<file path="src/rtl/sys_exec_unit.sv">
// System execution unit: routes move-to/from SPR/CR results to the GPR, SPR or CR
// write-back bus through an in-order result queue that back-pressures issue.
package sys_exec_pkg;

  typedef enum logic [2:0] {
    SYS_NOP           = 3'd0,
    SYS_MOVE_TO_SPR   = 3'd1,
    SYS_MOVE_FROM_SPR = 3'd2,
    SYS_MOVE_TO_CR    = 3'd3,
    SYS_MOVE_FROM_CR  = 3'd4
  } system_op_t;

  typedef struct packed {
    system_op_t  op;
    logic [9:0]  spr_num;
    logic [7:0]  fxm;
  } system_decode_t;

endpackage

module sys_exec_unit
  import sys_exec_pkg::*;
#(
  parameter int RS_ID_WIDTH = 5,
  parameter int FIFO_DEPTH  = 4
) (
  input  logic                           clk,
  input  logic                           rst,

  input  logic                           input_valid,
  output logic                           input_ready,
  input  logic [RS_ID_WIDTH-1:0]         rs_id_in,
  input  logic [4:0]                     result_reg_addr_in,
  input  logic [31:0]                    op1,
  input  system_decode_t                 control,

  output logic                           gpr_output_valid,
  input  logic                           gpr_output_ready,
  output logic [RS_ID_WIDTH-1:0]         gpr_rs_id_out,
  output logic [4:0]                     gpr_result_reg_addr_out,
  output logic [31:0]                    gpr_result,

  output logic                           spr_output_valid,
  input  logic                           spr_output_ready,
  output logic [RS_ID_WIDTH-1:0]         spr_rs_id_out,
  output logic [9:0]                     spr_result_reg_addr_out,
  output logic [31:0]                    spr_result,

  output logic                           cr_output_valid,
  input  logic                           cr_output_ready,
  output logic                           cr_enable [0:7],
  output logic [RS_ID_WIDTH-1:0]         cr_rs_id_out,
  output logic [31:0]                    cr_result,

  output logic [$clog2(FIFO_DEPTH+1)-1:0] queue_count
);

  localparam int PTR_W = $clog2(FIFO_DEPTH);
  localparam int CNT_W = $clog2(FIFO_DEPTH + 1);

  localparam logic [1:0] DEST_GPR = 2'd0;
  localparam logic [1:0] DEST_SPR = 2'd1;
  localparam logic [1:0] DEST_CR  = 2'd2;

  typedef struct packed {
    logic [1:0]             dest;
    logic [RS_ID_WIDTH-1:0] rs_id;
    logic [4:0]             reg_addr;
    logic [9:0]             spr_num;
    logic [7:0]             fxm;
    logic [31:0]            value;
  } entry_t;

  entry_t             mem_q [FIFO_DEPTH];
  entry_t             mem_d [FIFO_DEPTH];
  logic [PTR_W-1:0]   wr_ptr_q, wr_ptr_d;
  logic [PTR_W-1:0]   rd_ptr_q, rd_ptr_d;
  logic [CNT_W-1:0]   count_q, count_d;

  entry_t             head;
  entry_t             new_entry;
  logic               legal_op;
  logic               not_empty;
  logic               push;
  logic               pop;

  // Destination decode; unknown operations are swallowed without enqueueing.
  always_comb begin
    legal_op       = 1'b1;
    new_entry      = '0;
    new_entry.dest = DEST_GPR;
    unique case (control.op)
      SYS_MOVE_TO_SPR:   new_entry.dest = DEST_SPR;
      SYS_MOVE_FROM_SPR: new_entry.dest = DEST_GPR;
      SYS_MOVE_FROM_CR:  new_entry.dest = DEST_GPR;
      SYS_MOVE_TO_CR:    new_entry.dest = DEST_CR;
      default:           legal_op       = 1'b0;
    endcase
    new_entry.rs_id    = rs_id_in;
    new_entry.reg_addr = result_reg_addr_in;
    new_entry.spr_num  = control.spr_num;
    new_entry.fxm      = control.fxm;
    new_entry.value    = op1;
  end

  // Ready depends only on the stored count, never on the output readies.
  assign input_ready = (count_q != CNT_W'(FIFO_DEPTH));
  assign queue_count = count_q;
  assign not_empty   = (count_q != '0);
  assign head        = mem_q[rd_ptr_q];

  always_comb begin
    gpr_output_valid        = not_empty && (head.dest == DEST_GPR);
    spr_output_valid        = not_empty && (head.dest == DEST_SPR);
    cr_output_valid         = not_empty && (head.dest == DEST_CR);

    gpr_rs_id_out           = head.rs_id;
    spr_rs_id_out           = head.rs_id;
    cr_rs_id_out            = head.rs_id;
    gpr_result              = head.value;
    spr_result              = head.value;
    cr_result               = head.value;
    gpr_result_reg_addr_out = head.reg_addr;
    spr_result_reg_addr_out = head.spr_num;
    for (int i = 0; i < 8; i++) begin
      cr_enable[i] = head.fxm[i];
    end
  end

  assign pop  = (gpr_output_valid && gpr_output_ready) ||
                (spr_output_valid && spr_output_ready) ||
                (cr_output_valid  && cr_output_ready);
  assign push = input_valid && input_ready && legal_op;

  always_comb begin
    mem_d    = mem_q;
    wr_ptr_d = wr_ptr_q;
    rd_ptr_d = rd_ptr_q;
    count_d  = count_q;
    if (push) begin
      mem_d[wr_ptr_q] = new_entry;
      wr_ptr_d        = wr_ptr_q + PTR_W'(1);
    end
    if (pop) begin
      rd_ptr_d = rd_ptr_q + PTR_W'(1);
    end
    unique case ({push, pop})
      2'b10:   count_d = count_q + CNT_W'(1);
      2'b01:   count_d = count_q - CNT_W'(1);
      default: count_d = count_q;
    endcase
  end

  always_ff @(posedge clk) begin
    if (rst) begin
      for (int i = 0; i < FIFO_DEPTH; i++) begin
        mem_q[i] <= '0;
      end
      wr_ptr_q <= '0;
      rd_ptr_q <= '0;
      count_q  <= '0;
    end else begin
      mem_q    <= mem_d;
      wr_ptr_q <= wr_ptr_d;
      rd_ptr_q <= rd_ptr_d;
      count_q  <= count_d;
    end
  end

endmodule

</file>
<file path="config.mk">
export PLATFORM = asap7
export DESIGN_NAME = sys_exec_unit
export DESIGN_NICKNAME = d
export VERILOG_FILES = /design/src/rtl/sys_exec_unit.sv
export SDC_FILE = /design/constraint.sdc
export NUM_CORES = 1
export LEC_CHECK = 0
export ABC_AREA = 1
export BUFFER_PORTS_ARGS = -buffer_cell BUFx2_ASAP7_75t_R
export CAP_MARGIN = 0
export CORE_MARGIN = 1.5
export CORE_UTILIZATION = 38
export CORNER = TC
export CTS_CLUSTER_SIZE = 12
export DETAILED_ROUTE_END_ITERATION = 10
export GPL_TIMING_DRIVEN = 0
export PLACE_DENSITY = 0.67
export SYNTH_ARGS = -nofsm -noshare
export SYNTH_HDL_FRONTEND = slang
export SYNTH_SLANG_ARGS = --single-unit
</file>
<file path="constraint.sdc">
# times in ps, capacitances in fF
create_clock -name clk -period 280 [get_ports clk]
set_input_delay 42 -clock clk [delete_from_list [all_inputs] [get_ports clk]]
set_output_delay 42 -clock clk [all_outputs]
set_load 2 [all_outputs]
</file>
==> results_dict.tcl, run 1 <==
set metrics [dict create \
    synthTopCellsByArea "DFFHQNx1, OA211x2, NAND2x1" \
    io_buffers 209 \
    core_um2 457 \
    utilization 0.479 \
    timing.final.hold_violations 0 \
    place.gp.congestion 0.570 \
    num-fill-cells 2220 \
    clock-sinks 255 \
    drt.antenna.violating_nets 0 \
    cp.arrival_ps 342 \
    cts_tree "built" \
    area_delta_synth_final_pct 25.1 \
    irDropWorstVdd_uv 9950 \
    clk_latency_ps 94 \
    dieArea_um2 598 \
    place_ws_ps -42.8 \
    slew_headroom 0.817 \
    hold_path.class "input port to register" \
    fin_ws_ps -104 \
    synth-seq-area-share 0.425 \
    rsz0062_at_grt "true" \
    drv_slew 0 \
    power.total_mw 3.84 \
    clockBufferDepth 3 \
    yosysTopAreaCell "DFFHQNx1" \
    cp.required_ps 238 \
    drive_gt1_frac 0.489 \
    violations "negative setup slack" \
    grt_max_degree 13 \
    post_drt_wl_per_cell_um 2.52 \
    cp_max_fo 6 \
    p_leak_nw 234 \
    placed_cell_area_um2 197 \
    maxCapViolCount 0 \
    skew_ps 9.92 \
    grt_pass1_wl_um 6940 \
    vias 13700 \
    num_rows 79 \
    regArea_um2 74.4 \
    h-tree-depth 1 \
    stdcell_area_um2 219 \
    synth.top_cell.area_share 0.425 \
    root_buffer "BUFx8" \
    fin_crit_sh 1.37 \
    firstDrtPassIters 3 \
    syn_nets 1402 \
    fin_hold_ws_ps 3.79 \
    numCtsBuffers 25 \
    vias_per_cell 7.42 \
    synth-seq-cells 255 \
    synthCells 1333 \
    fmax_ghz 2.61 \
    crit_type "register to output pin" \
    clk_pin_slew_worst_paths_ps 13 \
    layout.nets 1750 \
    die_h_um 24.5 \
    fin_cells 1839 \
    syn_area_um2 175 \
    diodes 0 \
    yosysWarningCount 1 \
    tightest_slew_ps 58.6 \
    overflow 0 \
    postSynthAreaPerCell_um2 0.131 \
    multi_input_area_um2 85.0 \
    drt_wl_total_um 4630 \
    start_util 0.382 \
    r2r_slack_ps -71 \
    status "finished, violations left" \
    hpwlAfterDp_um 3270 \
    first_global_vias 12500 \
    chipWidth_um 24.5 \
    crit_path_end_kind "output pin" \
    grt_usage 0.0907 \
    setup_tns_ps -17402 \
    p_per_area_mw_per_mm2 17600 \
    crit_path_start_kind "register" \
    synth.distinct_cells 29 \
    drt_iter0_drc 266 \
    num_io_pins 210 \
    setup_viol 391 \
    drc 0 \
    period_minus_slack_ps 384 \
    placed_cells 1700 \
]
[layer usage]
metal / track usage / wire length [um]
M2: 0.221 / 1880
M5: 0.0170 / 153
M4: 0.0241 / 444
M7: 0 / 0
M3: 0.180 / 2150
M6: 0 / 0
[cell usage after synthesis, drive strengths merged]
cell	n
OAI21	8
OAI22	2
OR3	3
NOR3	4
AO21	243
XOR2	1
AOI21	5
AND3	5
DFFHQN	255
OA21	4
NOR2	19
OA211	245
AND2	4
BUF	195
OR2	1
NAND2	315
NAND3	2
INV	22
[repair_timing]
action / CTS / global route
endpoints found under the hold margin: 245 / 37
gates resized for setup: 140 / 52
pin swaps: 24 / 22
gates cloned: 2 / 0
hold buffers: 75 / 20
setup endpoints to repair: 390 / 392
setup buffers: 5 / 10
[cells in the final DEF (no fill, tap or decap), types with 13 or more instances in the layout]
master    instances
OA211x2         245
BUFx6f           37
BUFx16f          22
INVx1            15
BUFx4f           18
BUFx12f          13
BUFx2           328
DFFHQNx1        255
AO21x1          243
NAND2x1         310
BUFx3           118
[where the power goes]
part           switching [mW]  internal [mW]
combinational           0.745          0.818
clock                   0.420          0.578
sequential             0.0580           1.22
total                    1.22           2.62
[registers in the layout (all words and copies together) (netlist names)]
register,flops
rd_ptr_q,2
mem_q,248
queue_count,3
wr_ptr_q,2
[worst max-delay path: stages, from the launching register on]
cell and delay, ps:
DFFHQNx1 53, BUFx12 30, INVx11 10, BUFx12f 19
BUFx12f 20, AO21x1 20, AO21x1 23, NAND2x1 23
BUFx3 25, BUFx6f 16
[worst paths after layout]
check,from,endpoint,depth (start not counted)
hold / removal,op1[8],mem_q[194],3
setup reg to reg,rd_ptr_q[1],queue_count[2],15
setup / recovery,rd_ptr_q[1],spr_result[31],9
hold reg to reg,mem_q[61],mem_q[61],1
[cells by family after synthesis]
family | after synthesis | share of synthesized area
AO/OA/AOI/OAI | 507 | 0.298
XOR/XNOR | 1 | 0.000917
buffers and inverters | 217 | 0.0942
flip-flops | 255 | 0.425
AND/OR/NAND/NOR | 353 | 0.182
[area by class of cell]
cell class / count / share of cell area
clock inverters: 2 / 0.00227
clock buffers: 25 / 0.0346
well taps: 158 / 0.0211
multi-input cells: 861 / 0.388
plain buffers: 195 / 0.0890
repair buffers: 321 / 0.119
inverters: 22 / 0.00600
flip-flops and latches: 255 / 0.340
Power figures use the tool's default switching activity.
==> run 2, diff against run 1 <==
Settings changed: CORE_UTILIZATION 38 to 36, PLACE_DENSITY 0.67 to 0.64.
==> run 2 against run 1 <==
The run still ends with negative setup slack unresolved. Critical path type unchanged. Wire length increased by 3.5%. Count of clock-buffer cells in the layout unchanged. Fmax shrank 0.66%. Critical path depth down 1.
==> results_dict.tcl, run 2 (synthesis results as in run 1) <==
set metrics [dict create \
    status "finished, violations left" \
    violations "negative setup slack" \
    grt_usage 0.0894 \
    crit_path_end_kind "output pin" \
    placed_cell_area_um2 197 \
    diodes 0 \
    vias_per_cell 7.39 \
    io_buffers 209 \
    wl_m3_um 2240 \
    setup_viol 391 \
    top_register "mem_q" \
    post_drt_wl_per_cell_um 2.57 \
    h-tree-depth 1 \
    path_delay_family "buffers and inverters" \
    m4_usage 0.0225 \
    fin_hold_ws_ps 3.64 \
    layout_common_cells "BUFx2, NAND2x1, DFFHQNx1" \
    final_common_cell "BUFx2" \
    crit_type "register to output pin" \
    r2r_slack_ps -63 \
    fin_ws_ps -106 \
    drc 0 \
    place.gp.congestion 0.566 \
    drt-m2-wl_um 1980 \
    power.total_mw 3.88 \
    fin_cells 1862 \
    overflow 0 \
    busiest_layer "M2" \
    maxCapViolCount 0 \
    cp.arrival_ps 344 \
    drt_wl_total_um 4790 \
    crit_path_start_kind "register" \
    num_rows 81 \
    period_minus_slack_ps 386 \
    stdcell_area_um2 221 \
    utilization 0.459 \
    p_per_area_mw_per_mm2 17600 \
    cpMaxStageDelayCell "DFFHQNx1" \
    area_delta_synth_final_pct 26.1 \
    vias 13800 \
    num-fill-cells 2343 \
    irDropWorstVdd_uv 8690 \
    hold_path.class "input port to register" \
    clk_pin_slew_worst_paths_ps 13 \
    drt_iter0_drc 219 \
    grt_max_degree 13 \
    cp_max_fo 10 \
    drive_gt1_frac 0.494 \
    skew_ps 11.0 \
    chipWidth_um 25.0 \
    p_leak_nw 236 \
    numCtsBuffers 25 \
    grtUsagem3 0.178 \
    layout.nets 1769 \
    cts_tree "built" \
    clock-sinks 255 \
    tightest_slew_ps 59.2 \
    fmax_ghz 2.59 \
    drt.antenna.violating_nets 0 \
    placed_cells 1704 \
    die_h_um 25.0 \
    drv_slew 0 \
    fin_crit_sh 1.38 \
    cp_slowest_stage_delay_ps 53 \
    num_io_pins 210 \
    dieArea_um2 627 \
    clockBufferDepth 3 \
    largest_reg_flops 248 \
    firstDrtPassIters 4 \
    cp_cell_sequence "BUFx12 -> BUFx12f -> BUFx12f -> AO21x1 -> AO21x1 -> NAND2x1 -> BUFx3 -> BUFx3" \
    core_um2 481 \
    root_buffer "BUFx8" \
    slew_headroom 0.815 \
    first_global_vias 12600 \
    grt_pass1_wl_um 7110 \
    rsz0062_at_grt "true" \
    clk_latency_ps 95 \
    start_util 0.364 \
    timing.final.hold_violations 0 \
    use_m2 0.217 \
    hpwlAfterDp_um 3330 \
    cp.required_ps 238 \
    wl_m4_um 413 \
    path_buf_inv 5 \
]
## run 2: cell types whose count changed in the layout (fill, tap and decap cells not counted)
cell	change
NAND2x2	-1
BUFx4	-1
BUFx3	+26
BUFx2	-6
INVx4	+1
INVx6	-1
BUFx4f	-1
INVx1	+1
NAND2x1	+1
INVx2	-1
BUFx6f	+1
## run 2: worst paths after layout
| check | end | depth (start not counted) | startpoint |
|---|---|---|---|
| worst max-delay path | gpr_rs_id_out[4] | 8 | rd_ptr_q[1] |
| worst min-delay path | mem_q[27] | 3 | op1[27] |
| worst max register to register | queue_count[0] | 13 | rd_ptr_q[1] |
| worst min register to register | mem_q[61] | 1 | mem_q[61] |
## run 2: repair_timing
item / in CTS / in global routing
setup buffers: 6 / 14
hold endpoints to repair: 245 / 32
cloned: 2 / 0
gates resized for setup: 151 / 56
hold buffers: 97 / 12
pin swaps: 31 / 20
endpoints found under the setup margin: 391 / 392
## run 2: cell type report
cell class	count	area (um^2)	share of cell area
buffer	195	19.8	0.0897
inverter	22	1.27	0.00575
timing repair buffer	340	27.5	0.124
clock buffer	25	7.58	0.0344
multi-input combinational	861	84.9	0.385
clock inverter	2	0.496	0.00225
sequential	255	74.4	0.337
tap	162	4.72	0.0214
## run 2: tightest hold or removal path, delay by kind of cell
| kind | cells | cell delay, ps |
|---|---|---|
| buffers and inverters | 2 | 37 |
| AO/OA/AOI/OAI | 1 | 31 |
## run 2: per-stage QoR
| stage | TNS [ps] | setup WS [ps] |
|---|---|---|
| 6_report | -18448 | -106 |
| 5_1_grt | -22982 | -117 |
| 4_1_cts | -19215 | -105 |
| 3_5_place_dp | -9631 | -45.2 |
| 3_3_place_gp | -8714 | -42.5 |
| 2_1_floorplan | -166 | -13.8 |
## run 2: layer usage
metal	vias up	share of wire
M1	5278	-
M2	7547	0.41
M3	799	0.47
M4	143	0.086
M5	0	0.033
M6	0	0
M7	-	0
## run 2: power by group
| part | leakage (nW) | internal, mW | switching, mW |
|---|---|---|---|
| Sequential | 56.3 | 1.22 | 0.0575 |
| Combinational | 168 | 0.841 | 0.757 |
| Clock | 12.4 | 0.578 | 0.419 |
==> run 3, diff against run 2 <==
Settings changed: CORE_MARGIN 1.5 to default, PLACE_DENSITY 0.64 to 0.59.
==> run 3 against run 2 <==
The run still ends with negative setup slack unresolved. Cell area down 0.71%. Critical path depth increased by 1. Sequential power about the same. Count of clock-buffer cells in the layout did not move. Non-clock buffer count is 2 lower. Sequential share of layout area up 0.24 points. Clock power about the same. Fmax increased by 0.33%. Highest routed layer unchanged. Utilization shrank 0.32 points. Combinational power down 4%. Wire length down 0.44%. Power is 1.8% lower.
==> results_dict.tcl, run 3 (synthesis results as in run 1) <==
set metrics [dict create \
    cp.arrival_ps 343 \
    cp.required_ps 238 \
    status "finished, violations left" \
    clk_latency_ps 96 \
    core_um2 481 \
    skew_ps 11.7 \
    setup_viol 391 \
    dieArea_um2 578 \
    layout_common_cells "BUFx2, NAND2x1, DFFHQNx1" \
    num_io_pins 210 \
    hold_end "mem_q[78]" \
    vias_per_cell 7.40 \
    firstDrtPassIters 6 \
    drv_slew 0 \
    slew_headroom 0.811 \
    overflow 0 \
    cts_tree "built" \
    drt_wl_total_um 4770 \
    numCtsBuffers 25 \
    num_rows 81 \
    placed_cells 1704 \
    grt_pass1_wl_um 7060 \
    clockBufferDepth 3 \
    top_register "mem_q" \
    timing.rr.end "queue_count[2]" \
    chipWidth_um 24.0 \
    post_drt_wl_per_cell_um 2.56 \
    p_leak_nw 232 \
    fin_crit_sh 1.38 \
    hpwlAfterDp_um 3260 \
    final_common_cell "BUFx2" \
    drc 0 \
    p_sw_frac 0.319 \
    r2r_slack_ps -57 \
    p_per_area_mw_per_mm2 17400 \
    timing.final.hold_violations 0 \
    root_buffer "BUFx8" \
    min_from "op1[16]" \
    drive_gt1_frac 0.491 \
    stdcell_area_um2 219 \
    fin_cells 1860 \
    p_seq_frac 0.336 \
    start_util 0.364 \
    fin_ws_ps -105 \
    placed_cell_area_um2 197 \
    setup_tns_ps -18904 \
    largest_reg_flops 248 \
    crit_type "register to output pin" \
    first_global_vias 12500 \
    switchingPower_mw 1.21 \
    place.gp.congestion 0.556 \
    io_buffers 209 \
    fmax_ghz 2.60 \
    clk_pin_slew_worst_paths_ps 13 \
    period_minus_slack_ps 385 \
    cp_max_fo 6 \
    holdPathStages 3 \
    drt.antenna.violating_nets 0 \
    crit_path_start_kind "register" \
    fin_hold_ws_ps 1.40 \
    h-tree-depth 1 \
    hold_path.class "input port to register" \
    rsz0062_at_grt "true" \
    area_delta_synth_final_pct 25.2 \
    p_comb_frac 0.401 \
    diodes 0 \
    drt_iter0_drc 284 \
    vias 13800 \
    power_frac_clock 0.262 \
    maxCapViolCount 0 \
    power.total_mw 3.81 \
    violations "negative setup slack" \
    crit_path_end_kind "output pin" \
    r2r_start "rd_ptr_q[1]" \
    irDropWorstVdd_uv 9110 \
    clock-sinks 255 \
    grt_usage 0.0957 \
    num-fill-cells 2372 \
    r2r.worst_path.cells 13 \
    power.internal_mw 2.59 \
    die_h_um 24.0 \
    tightest_slew_ps 60.6 \
    grt_max_degree 13 \
    layout.nets 1767 \
]
-- run 3: repair_timing --
item                       4_1_cts  5_1_grt
hold buffers                   102       17
hold endpoints to repair       245       44
cloned                           2        1
setup buffers                    6        1
setup endpoints to repair      391      392
resized for setup              143       28
pin swaps                       26        9
-- run 3: worst max-delay path by stage --
| stage | to | from | cells after the start | slack [ps] |
|---|---|---|---|---|
| 6_report | gpr_result[31] | rd_ptr_q[1] | 9 | -105 |
| 5_1_grt | spr_result[12] | rd_ptr_q[1] | 8 | -117 |
| 4_1_cts | gpr_result[31] | rd_ptr_q[1] | 9 | -105 |
| 3_5_place_dp | gpr_result[31] | rd_ptr_q[1] | 9 | -45 |
| 3_3_place_gp | gpr_result[31] | rd_ptr_q[1] | 9 | -43 |
| 2_1_floorplan | queue_count[0] | rd_ptr_q[1] | 11 | -14 |
-- run 3: layer usage --
| layer | share of wire | wire (um) | GRT usage |
|---|---|---|---|
| M2 | 0.42 | 1990 | 0.234 |
| M3 | 0.47 | 2250 | 0.191 |
| M4 | 0.074 | 352 | 0.0186 |
| M5 | 0.036 | 174 | 0.0228 |
| M6 | 0 | 0 | 0 |
| M7 | 0 | 0 | 0 |
-- run 3: critical path: stages, from the launching register on --
cell	delay (ps)
DFFHQNx1	53
BUFx12	29
INVx11	10
BUFx12f	19
BUFx12f	20
AO21x1	20
AO21x1	24
NAND2x1	21
BUFx3	24
BUFx6f	16
-- run 3: per-stage QoR --
step                      worst slack [ps]  utilization
after floorplan                      -13.8            -
after global placement               -43.0        0.409
after detailed placement             -44.7        0.409
after CTS                             -105        0.451
after global routing                  -117        0.456
final                                 -105        0.456
-- run 3: power by group through the flow --
stage	combinational, mW	clock, mW	sequential, mW
after detailed placement	1.38	0	1.31
after global routing	1.60	1.04	1.28
after CTS	1.51	1.01	1.28
final	1.53	0.998	1.28
after floorplan	1.00	0	1.30
after global placement	1.38	0	1.31
-- run 3: final cells by class --
class                           instances  area, um^2  area share
Clock inverter                          2       0.496     0.00226
Tap cell                              162        4.72      0.0216
Multi-Input combinational cell        861        84.6       0.386
Timing Repair Buffer                  338        26.7       0.122
Clock buffer                           25        7.58      0.0346
Buffer                                195        19.3      0.0881
Inverter                               22        1.28     0.00586
Sequential cell                       255        74.4       0.339
